## config.mk

```make
export PLATFORM = asap7
export DESIGN_NAME = bpred_update_ctrl
export DESIGN_NICKNAME = d
export VERILOG_FILES = /design/src/rtl/bpred_update_ctrl.sv
export SDC_FILE = /design/constraint.sdc
export NUM_CORES = 1
export LEC_CHECK = 0
export ABC_CLOCK_PERIOD_IN_PS = 400
export BUFFER_PORTS_ARGS = -buffer_cell BUFx2_ASAP7_75t_R
export CORE_MARGIN = 1
export CORE_UTILIZATION = 52
export CORNER = WC
export CTS_CLUSTER_SIZE = 10
export DETAILED_ROUTE_END_ITERATION = 12
export PLACE_DENSITY_LB_ADDON = 0.05
export SYNTH_ARGS = -nofsm -noshare
export SYNTH_HDL_FRONTEND = slang
export SYNTH_SLANG_ARGS = --single-unit
```

## constraint.sdc

```tcl
# times in ps, capacitances in fF
create_clock -name clk -period 400 [get_ports clk]
set_input_delay 20 -clock clk [delete_from_list [all_inputs] [get_ports clk]]
set_output_delay 20 -clock clk [all_outputs]
set_load 1 [all_outputs]
```

## src/rtl/bpred_update_ctrl.sv

```systemverilog
`timescale 1ns/1ps
`default_nettype none
// +--------------------------------------------------------------------------+
// | bpred_update_ctrl                                                        |
// | Init sweep plus buffered, serialized read-modify-write of 2-bit counters |
// | Revision: 1.0                                                            |
// +--------------------------------------------------------------------------+
module bpred_update_ctrl #(
  parameter int         IDX_W      = 8,
  parameter int         FIFO_DEPTH = 4,
  parameter logic [1:0] CTR_INIT   = 2'b01
) (
  input  logic                          clk,
  input  logic                          reset,
  input  logic                          execute_bpredictor_update,
  input  logic [31:0]                   execute_bpredictor_PC4,
  input  logic                          execute_bpredictor_dir,
  input  logic                          soin_bpredictor_stall,
  output logic [IDX_W-1:0]              tbl_raddr,
  input  logic [1:0]                    tbl_rdata,
  output logic                          tbl_wen,
  output logic [IDX_W-1:0]              tbl_waddr,
  output logic [1:0]                    tbl_wdata,
  output logic                          init_busy,
  output logic                          upd_overflow,
  output logic [$clog2(FIFO_DEPTH):0]   fifo_count
);

  localparam int PTR_W = $clog2(FIFO_DEPTH);
  localparam int CNT_W = PTR_W + 1;
  localparam int ENT_W = IDX_W + 1;
  localparam logic [CNT_W-1:0] FULL_CNT = CNT_W'(FIFO_DEPTH);

  typedef enum logic [1:0] {
    ST_INIT = 2'd0,
    ST_IDLE = 2'd1,
    ST_RD   = 2'd2,
    ST_WR   = 2'd3
  } state_t;

  state_t             state_q, state_d;
  logic [IDX_W-1:0]   sweep_q, sweep_d;
  logic [IDX_W-1:0]   op_idx_q, op_idx_d;
  logic               op_dir_q, op_dir_d;
  logic [PTR_W-1:0]   wr_ptr_q, wr_ptr_d;
  logic [PTR_W-1:0]   rd_ptr_q, rd_ptr_d;
  logic [CNT_W-1:0]   count_q, count_d;
  logic               ovf_q, ovf_d;
  logic [ENT_W-1:0]   mem_q [FIFO_DEPTH];
  logic [ENT_W-1:0]   mem_d [FIFO_DEPTH];

  logic [31:0]        pc_m4;
  logic [IDX_W-1:0]   push_idx;
  logic               unused_pc_bits;
  logic [ENT_W-1:0]   head;
  logic               pop;
  logic               push_ok;
  logic               full;

  // Index comes from the branch PC itself, so undo the +4 with a wrapping subtract.
  assign pc_m4          = execute_bpredictor_PC4 - 32'd4;
  assign push_idx       = pc_m4[IDX_W+1:2];
  assign unused_pc_bits = ^{pc_m4[31:IDX_W+2], pc_m4[1:0]};

  assign head         = mem_q[rd_ptr_q];
  assign full         = (count_q == FULL_CNT);
  assign fifo_count   = count_q;
  assign upd_overflow = ovf_q;

  function automatic logic [1:0] sat_update(input logic [1:0] c, input logic up);
    if (up) begin
      return (c == 2'b11) ? c : c + 2'd1;
    end
    return (c == 2'b00) ? c : c - 2'd1;
  endfunction

  always_comb begin
    state_d   = state_q;
    sweep_d   = sweep_q;
    op_idx_d  = op_idx_q;
    op_dir_d  = op_dir_q;
    pop       = 1'b0;
    tbl_raddr = op_idx_q;
    tbl_wen   = 1'b0;
    tbl_waddr = op_idx_q;
    tbl_wdata = CTR_INIT;
    init_busy = 1'b0;

    case (state_q)
      ST_INIT: begin
        init_busy = 1'b1;
        tbl_wen   = 1'b1;
        tbl_waddr = sweep_q;
        tbl_wdata = CTR_INIT;
        sweep_d   = sweep_q + 1'b1;
        if (sweep_q == {IDX_W{1'b1}}) begin
          state_d = ST_IDLE;
        end
      end
      ST_IDLE: begin
        tbl_raddr = head[ENT_W-1:1];
        if ((count_q != '0) && !soin_bpredictor_stall) begin
          pop      = 1'b1;
          op_idx_d = head[ENT_W-1:1];
          op_dir_d = head[0];
          state_d  = ST_RD;
        end
      end
      ST_RD: begin
        // Keep the address steady so the RAM output still holds this entry in WR.
        tbl_raddr = op_idx_q;
        state_d   = ST_WR;
      end
      ST_WR: begin
        tbl_raddr = op_idx_q;
        tbl_wen   = 1'b1;
        tbl_waddr = op_idx_q;
        tbl_wdata = sat_update(tbl_rdata, op_dir_q);
        state_d   = ST_IDLE;
      end
      default: begin
        state_d = ST_INIT;
      end
    endcase

    // Reset must suppress a write already in progress this very cycle.
    if (reset) begin
      tbl_raddr = '0;
      tbl_wen   = 1'b0;
      tbl_waddr = '0;
      tbl_wdata = CTR_INIT;
      init_busy = 1'b1;
    end
  end

  always_comb begin
    mem_d    = mem_q;
    push_ok  = execute_bpredictor_update && (!full || pop);
    wr_ptr_d = wr_ptr_q;
    rd_ptr_d = rd_ptr_q;
    count_d  = count_q;
    ovf_d    = ovf_q | (execute_bpredictor_update && full && !pop);

    if (push_ok) begin
      mem_d[wr_ptr_q] = {push_idx, execute_bpredictor_dir};
      wr_ptr_d        = wr_ptr_q + 1'b1;
    end
    if (pop) begin
      rd_ptr_d = rd_ptr_q + 1'b1;
    end
    if (push_ok && !pop) begin
      count_d = count_q + 1'b1;
    end else if (!push_ok && pop) begin
      count_d = count_q - 1'b1;
    end
  end

  always_ff @(posedge clk) begin
    if (reset) begin
      state_q  <= ST_INIT;
      sweep_q  <= '0;
      op_idx_q <= '0;
      op_dir_q <= 1'b0;
      wr_ptr_q <= '0;
      rd_ptr_q <= '0;
      count_q  <= '0;
      ovf_q    <= 1'b0;
      for (int i = 0; i < FIFO_DEPTH; i++) begin
        mem_q[i] <= '0;
      end
    end else begin
      state_q  <= state_d;
      sweep_q  <= sweep_d;
      op_idx_q <= op_idx_d;
      op_dir_q <= op_dir_d;
      wr_ptr_q <= wr_ptr_d;
      rd_ptr_q <= rd_ptr_d;
      count_q  <= count_d;
      ovf_q    <= ovf_d;
      mem_q    <= mem_d;
    end
  end

endmodule
`default_nettype wire

```

==> impl_metrics.toml, run 1 <==
[worst_setup_path]
cp.depth = 6
crit_start = "rd_ptr_q[1]"
ff2ff_setup_slack_ps = 14
crit_family = "compound AO/OA/AOI/OAI gates"
crit_slowest_cell = "DFFHQNx2"
critPathMaxFanout = 24
r2r-start = "state_q[0]"
crit_end = "tbl_raddr[2]"
crit_buf_inv = 2
end_kind = "output pin"
r2r-end = "mem_q[30]"
cp.required_ps = 380
cp-start-kind = "flop"
path_cells = "BUFx12f -> NAND2x1 -> OA211x2 -> AO21x1 -> OA211x2 -> BUFx2"
path_common_cell = "OA211x2"
worst-setup-path-type = "flop to output pin"
max_stage_delay_ps = 107
reg2regPathDepth = 7
worst_ep_arrival_time_ps = 441

[floorplan]
core_area_sq_um = 100.9
fp-row-count = 37
dieArea_sq_um = 147.3
die_w_um = 12.14
die_h_um = 12.14
io_pins = 63
initial_core_util_pct = 52.98

[yosys]
yosysSeqAreaShare_pct = 34.37
netlist_top_cells_area = "DFFHQNx1 (34%), OA211x2 (14%), NAND2x1 (10%)"
postSynthAreaPerCell_sq_um = 0.1198
ys.flop_type = "DFFHQNx1"
synth_fa_ha_area_share_pct = 0.4910
async_flop_share_pct = 0
synthSimpleGateAreaFrac_pct = 22.29
ys_ff_latch = 63
ys_warn_count = 1
synth.most_common_cell = "OA211x2"
synth_comb_area_leader = "compound AO/OA/AOI/OAI gates"
synth_compound_area_share_pct = 23.51
syn_area_sq_um = 53.45
ys_types = 26
synth_top_area_cell = "DFFHQNx1"
synth_top_area_share_pct = 34.37
syn_inst = 446
yosys-top-cells-count = "OA211x2 (65), DFFHQNx1 (63), NAND2x1 (61)"
synthXorXnorAreaFrac_pct = 2.700
syn-num-nets = 485

[pwr]
p_leak_nw = 833.9
p_int_w = 0.0002302
combPwrFrac_pct = 14.9
p_per_area_nw_per_um2 = 5346
p_seq_share_pct = 52.1
power_switching_w = 0.00007840
clkPwrFrac_pct = 33.0
irDropWorstVdd_uv = 1914
switching_share_pct = 25.34

[sta]
slew_violations = 0
finClkSkew_ps = 9.592
fin_ws_ps = -60.65
period_needed_ps = 460.7
max_slew.worst_pin.slew_ps = 102.2
rsz0062_at_grt = "yes"
whs_ps = 7.297
setup_viol = 15
maxSlewHeadroom_pct = 68.07
finalHoldViolCount = 0
period_share_pct = 115.2
max_freq_ghz = 2.171

[layout]
layout-area-overhead-vs-synth_pct = 8.293
nFillCells = 566
drive_gt1_share_pct = 45.38
final_cells = 539
final_area_sq_um = 57.88
fin_nets = 500
num_antenna_cells = 0

[detailed_routing]
wl_m4_um = 49
wl_m3_um = 453
wire_per_inst_um = 1.740
wl_m2_um = 399
dr.pass1.iters = 4
vias = 3597
drt-total-wl_um = 938
drc = 0
viasPerCell = 6.673
drtIter0Drc = 78
ant_nets = 0

[place]
gp_congestion = 0.5123
placedCellCount = 498
placed_cell_area_sq_um = 53.25
dp_hpwl_um = 641.2
io_buffers = 38

[cts]
cts-root-buf = "BUFx2"
cts_tree = "built"
clock-sinks = 63
clockBufferDepth = 2
h-tree-depth = 3
clk_pin_slew_ps = 48
clk_latency_ps = 95
cts_made_buffers = 9

[global_route]
grt_pass1_vias = 3388
grt.overflow.total = 0
grt_max_degree = 35
grt_pass1_wl_um = 1533
grtUsageTotal_pct = 7.960

[worst_hold_path]
min_path_type = "primary input to flop"

[outcome]
outcome = "finished, violations left"
violations = "negative setup slack"

[job]
maxCapViolCount = 0
-- cell families after synthesis --
group	Yosys count
buffers and inverters	123
flip-flops	63
AND/OR/NAND/NOR	134
AO/OA/AOI/OAI	115
XOR/XNOR	9
adder cells (fa/ha/maj)	2
-- area by class of cell --
cell class                 count  area, sq um  area share, %
tap                           74        2.158          3.728
multi-input combinational    260        26.46          45.72
inverter                      43        1.954          3.375
sequential                    63        18.39          31.76
clock inverter                 1      0.07290         0.1259
clock buffer                  14        1.502          2.594
timing repair buffer          84        7.348          12.70
-- how the worst min path moves through the flow --
stage,from,to,depth (start not counted)
6_report,reset,sweep_q[3],4
5_1_grt,reset,sweep_q[3],4
4_1_cts,execute_bpredictor_dir,mem_q[18],3
3_5_place_dp,execute_bpredictor_dir,mem_q[27],2
3_3_place_gp,execute_bpredictor_dir,mem_q[27],2
2_1_floorplan,reset,mem_q[16],2
-- state kept, by name, indices dropped and copies added, names as in the netlist --
| signal | cells |
|---|---|
| op_dir_q | 1 |
| op_idx_q | 8 |
| sweep_q | 8 |
| state_q | 2 |
| fifo_count | 3 |
| mem_q | 36 |
| wr_ptr_q | 2 |
| upd_overflow | 1 |
| rd_ptr_q | 2 |
-- worst reg2reg max path, delay by kind of cell, from the launching register on --
family,cells,stage delay [ps]
AO/OA/AOI/OAI,2,86
flip-flops,1,92
AND/OR/NAND/NOR,2,98
buffers and inverters,3,105
-- metal layers --
metal,up-vias,part of all wire [%],track usage [%]
M7,-,0,0
M1,1481,-,-
M4,37,5.2,1.854
M3,147,48,16.01
M5,0,3.6,3.113
M2,1932,43,17.88
M6,0,0,0
-- through the flow --
step,util [%],setup TNS [ps],setup WS (ps),total power (W)
after floorplan,-,0,13.87,0.0002088
after global placement,52.78,0,26.70,0.0002110
after detailed placement,52.78,0,24.10,0.0002112
after CTS,56.83,-649.0,-64.55,0.0003097
after global routing,57.38,-814.4,-79.79,0.0003188
final,57.38,-479.3,-60.65,0.0003094
-- power groups by stage --
| stage | combinational, W | clock (W) | sequential (W) |
|---|---|---|---|
| finish | 0.0000462 | 0.000102 | 0.000161 |
| global route | 0.0000490 | 0.000108 | 0.000161 |
| CTS | 0.0000457 | 0.000103 | 0.000161 |
| detailed placement | 0.0000438 | 0 | 0.000167 |
| global placement | 0.0000436 | 0 | 0.000167 |
| floorplan | 0.0000417 | 0 | 0.000167 |
-- cell usage in the layout (no fill, tap or decap), drive strengths merged --
master and count:
AOI211 1, NAND2 61, AND3 15, OA21 4
AO21 29, OA211 65, AOI21 10, DFFHQN 63
MAJ 2, BUF 98, XOR2 2, AND5 1
AND2 5, OR3 15, OAI21 6, OR5 2
OR2 18, OR4 5, AND4 1, NOR2 11
INV 44, XNOR2 7
-- timing repair --
item                                    in CTS  in global routing
hold endpoints to repair                    19                  1
setup buffers                               11                  4
endpoints found under the setup margin      17                 31
hold buffers                                10                  1
gates cloned                                 1                  1
gates resized for setup                     35                 13
pin swaps                                    3                  5
Note: power is estimated with default switching activity, not from simulation.
==> inputs of run 2 (changes only) <==
- SETUP_SLACK_MARGIN: unset -> 50.0
==> impl_metrics.toml, run 2 (synthesis results as in run 1) <==
[pwr]
irDropWorstVdd_uv = 1977
p_leak_nw = 900.8
p_per_area_nw_per_um2 = 5064
fin_total_pwr_w = 0.0003046

[job]
maxCapViolCount = 0

[layout]
layout-area-overhead-vs-synth_pct = 12.55
reg_top3 = "mem_q (36), op_idx_q (8), sweep_q (8)"
fin_util_pct = 59.63
fin_nets = 515
mostFrequentLayoutCell = "OA211x2"
num_antenna_cells = 0
top_register = "mem_q"
drive_gt1_share_pct = 47.92
final_cell_mix = "OA211x2 (65), DFFHQNx1 (62), NAND2x1 (56), BUFx2 (53), INVx1 (40)"
largest_reg_flops = 36
final_area_sq_um = 60.16

[detailed_routing]
wl_m3_um = 500
vias = 3687
wl_m2_um = 418
wl_m4_um = 63
drc = 0
wire_per_inst_um = 1.827
dr.pass1.iters = 4
ant_nets = 0
viasPerCell = 6.655
drt-total-wl_um = 1012
drtIter0Drc = 81

[sta]
period_share_pct = 114.9
slew_violations = 0
max_slew.worst_pin.slew_ps = 130.6
setup_viol = 16
finalHoldViolCount = 0
fin_ws_ps = -59.62
period_needed_ps = 459.6
rsz0062_at_grt = "yes"
finClkSkew_ps = 8.314
maxSlewHeadroom_pct = 59.20
max_freq_ghz = 2.176

[cts]
clk_pin_slew_ps = 50
cts_made_buffers = 9
clock-sinks = 63
h-tree-depth = 3
cts-root-buf = "BUFx2"
cts_tree = "built"
clk_latency_ps = 94
clockBufferDepth = 2

[worst_setup_path]
path_common_cell = "OA211x2"
end_kind = "output pin"
crit_family = "compound AO/OA/AOI/OAI gates"
cp-start-kind = "flop"
crit_slowest_cell = "DFFHQNx2"
critPathMaxFanout = 12
path_cells = "BUFx6f -> NAND2x1 -> OA211x2 -> AO21x1 -> OA211x2 -> BUFx3"
worst-setup-path-type = "flop to output pin"
crit_buf_inv = 2
max_stage_delay_ps = 107
worst_ep_arrival_time_ps = 440
cp.required_ps = 380

[global_route]
grtUsageTotal_pct = 8.656
grt_pass1_wl_um = 1633
grt_max_degree = 31
grt.overflow.total = 0
grt_pass1_vias = 3437

[outcome]
outcome = "finished, violations left"
violations = "negative setup slack"

[place]
io_buffers = 38
pre_cts_ws_ps = 18.26
placed_cell_area_sq_um = 53.46
gp_congestion = 0.5055
dp_hpwl_um = 639

[floorplan]
dieArea_sq_um = 147.3
die_w_um = 12.14
io_pins = 63
initial_core_util_pct = 52.98
die_h_um = 12.14
fp-row-count = 37
core_area_sq_um = 100.9

[worst_hold_path]
min_path_type = "primary input to flop"
-- run 2: cell types whose count changed in the layout (fill, tap and decap cells not counted), moves of 2 or more --
cell,previous run,this run
AND3x4,0,2
AO21x2,1,3
BUFx10,3,1
BUFx2,59,53
BUFx3,22,32
BUFx4f,3,5
BUFx6f,8,18
NAND2x1,58,56
NAND2x2,3,5
-- run 2: path summary, 6_finish.rpt --
check / startpoint / end / slack, ps / cells past startpoint
worst max-delay path: rd_ptr_q[1] / tbl_raddr[4] / -60 / 6
worst min-delay path: execute_bpredictor_PC4[3] / mem_q[21] / 13 / 4
worst max register to register: state_q[1] / mem_q[22] / 10 / 8
worst min register to register: mem_q[8] / mem_q[8] / 99 / 2
-- run 2: report_power, final --
group / switching [W] / leakage [nW] / internal [W]
clock: 0.0000530 / 22.0 / 0.0000412
combinational: 0.0000229 / 714 / 0.0000262
sequential: 0.00000442 / 165 / 0.000156
total: 0.0000804 / 901 / 0.000223
-- run 2: final cells by class --
cell class / instances / area, sq um
clock inverters: 1 / 0.1021
well taps: 74 / 2.158
clock buffers: 14 / 1.327
repair buffers: 97 / 9.127
inverters: 43 / 1.954
fillers: 593 / 40.72
multi-input cells: 262 / 27.10
flip-flops and latches: 63 / 18.39
-- run 2: repair_timing --
| item | CTS | global route |
|---|---|---|
| cloned | 7 | 0 |
| hold buffers | 10 | 2 |
| hold endpoints to repair | 19 | 4 |
| setup endpoints to repair | 65 | 75 |
| setup buffers | 14 | 5 |
| resized for setup | 72 | 13 |
| pin swaps | 44 | 23 |
-- run 2: per-stage QoR --
step	TNS, ps	hold slack, ps	std cells
2_1_floorplan	0	33.22	446
3_3_place_gp	0	84.04	501
3_5_place_dp	0	84.24	501
4_1_cts	-661.2	0.2893	547
5_1_grt	-988.9	7.662	554
6_report	-623.5	13.08	554
-- run 2: routing by layer --
metal,share of wire [%],vias to the layer above,track usage [%]
M1,-,1515,-
M2,41,1994,20.04
M3,49,146,17.33
M4,6.2,32,1.827
M5,2.9,0,3.029
M6,0,0,0
M7,0,-,0
-- run 2: worst min-delay path: stages --
cell and delay, ps:
BUFx2 29, OAI21x1 18, NAND2x1 17, OA211x2 50
==> inputs of run 3 (changes only) <==
- ABC_CLOCK_PERIOD_IN_PS: 400 -> 425
- CORE_UTILIZATION: 52 -> 57
- clock period: 400 -> 425 ps (I/O delays scaled with it)
==> impl_metrics.toml, run 3 (synthesis results as in run 1) <==
[outcome]
outcome = "finished, violations left"
violations = "negative setup slack"

[pwr]
p_int_w = 0.0002359
irDropWorstVdd_uv = 1666
switching_share_pct = 24.25
combPwrFrac_pct = 15.4
p_leak_nw = 902.3
p_seq_share_pct = 48.6
clkPwrFrac_pct = 36.0
power_switching_w = 0.00007581
p_per_area_nw_per_um2 = 5189

[worst_setup_path]
cp-start-kind = "flop"
r2r-end = "mem_q[8]"
cp.required_ps = 404
critPathMaxFanout = 20
reg2regPathDepth = 9
r2r-start = "state_q[0]"
worst_ep_arrival_time_ps = 436
crit_start = "rd_ptr_q[1]"
worst-setup-path-type = "flop to output pin"
end_kind = "output pin"
ff2ff_setup_slack_ps = 15

[layout]
num_antenna_cells = 0
drive_gt1_share_pct = 48.85
fin_nets = 511
nFillCells = 515
final_cell_mix = "OA211x2 (65), BUFx2 (65), DFFHQNx1 (62), NAND2x1 (49), INVx1 (40)"
top_register = "mem_q"
fin_util_pct = 66.32
reg_top3 = "mem_q (36), op_idx_q (8), sweep_q (8)"
layout-area-overhead-vs-synth_pct = 12.71
largest_reg_flops = 36

[sta]
final.setup.tns_ps = -233.7
period_needed_ps = 457.5
maxSlewHeadroom_pct = 45.33
max_slew.worst_pin.slew_ps = 174.9
finalHoldViolCount = 0
fin_ws_ps = -32.50
rsz0062_at_grt = "yes"
finClkSkew_ps = 9.507
max_freq_ghz = 2.186
period_share_pct = 107.6
setup_viol = 8
slew_violations = 0

[cts]
cts_made_buffers = 9
h-tree-depth = 3
clk_pin_slew_ps = 50
cts-root-buf = "BUFx2"
clock-sinks = 63
clk_latency_ps = 95
clockBufferDepth = 2
cts_tree = "built"

[detailed_routing]
viasPerCell = 6.757
dr.pass1.iters = 4
wl_m2_um = 385
drtIter0Drc = 154
vias = 3696
wl_m3_um = 482
drc = 0
wl_m4_um = 67
wire_per_inst_um = 1.759
ant_nets = 0
drt-total-wl_um = 962

[floorplan]
die_w_um = 11.68
fp-row-count = 35
core_area_sq_um = 90.83
die_h_um = 11.68
io_pins = 63
dieArea_sq_um = 136.5
initial_core_util_pct = 58.84

[global_route]
grt_pass1_vias = 3381
grt_max_degree = 39
grt.overflow.total = 0
grtUsageTotal_pct = 8.780
grt_pass1_wl_um = 1548

[place]
io_buffers = 38
dp_hpwl_um = 630.2
gp_congestion = 0.5112

[worst_hold_path]
min_path_type = "primary input to flop"
holdPathStages = 4
worstHoldStart = "execute_bpredictor_PC4[4]"
hold_end = "mem_q[12]"

[job]
maxCapViolCount = 0
-- run 3: critical path, cell delays in order (launching register included) --
cell      delay (ps)
DFFHQNx2          98
BUFx6f            47
NAND2x1           17
OA211x2           53
AO21x1            41
OA211x2           50
BUFx2             33
-- run 3: worst max-delay path by stage --
stage / end / slack (ps) / cells past startpoint
final: tbl_raddr[2] / -33 / 6
after global routing: tbl_raddr[5] / -52 / 6
after CTS: tbl_raddr[5] / -36 / 6
after detailed placement: mem_q[3] / 33 / 6
after global placement: mem_q[2] / 38 / 6
after floorplan: mem_q[14] / 39 / 9
-- run 3: per-stage QoR --
step / area, sq um / hold WS, ps / power, W / cells / setup slack, ps
after floorplan: 53.55 / 34.47 / 0.0001967 / 446 / 38.87
after global placement: 53.04 / 85.99 / 0.0001985 / 494 / 37.93
after detailed placement: 53.04 / 86.32 / 0.0001989 / 494 / 32.97
after CTS: 58.55 / 1.538 / 0.0003096 / 536 / -35.83
after global routing: 60.24 / 0.8478 / 0.0003211 / 547 / -51.62
final: 60.24 / 3.770 / 0.0003126 / 547 / -32.50
-- run 3: final cells by class --
type	instances	area, sq um	share of cell area, %
Clock buffer	16	1.925	3.195
Inverter	43	1.968	3.267
Multi-Input combinational cell	261	27.43	45.52
Sequential cell	63	18.39	30.52
Tap cell	70	2.041	3.388
Timing Repair Buffer	94	8.500	14.11
-- run 3: what timing repair did --
action / in CTS / in global routing
setup endpoints to repair: 58 / 60
hold endpoints to repair: 14 / 2
gates cloned: 4 / 0
pin swaps: 13 / 37
resized for setup: 54 / 21
setup buffers: 14 / 9
hold buffers: 8 / 2
-- run 3: power groups by stage --
| stage | combinational, W | sequential [W] | clock (W) |
|---|---|---|---|
| after detailed placement | 0.0000413 | 0.000158 | 0 |
| final | 0.0000481 | 0.000152 | 0.000113 |
| after floorplan | 0.0000395 | 0.000157 | 0 |
| after global placement | 0.0000409 | 0.000158 | 0 |
| after CTS | 0.0000450 | 0.000152 | 0.000113 |
| after global routing | 0.0000507 | 0.000152 | 0.000118 |
-- run 3: metal layers --
layer  GRT usage (%)  share of wire (%)
M5             2.296                2.8
M2             20.26                 40
M4             2.306                7.0
M6                 0                  0
M7                 0                  0
M3             17.75                 50
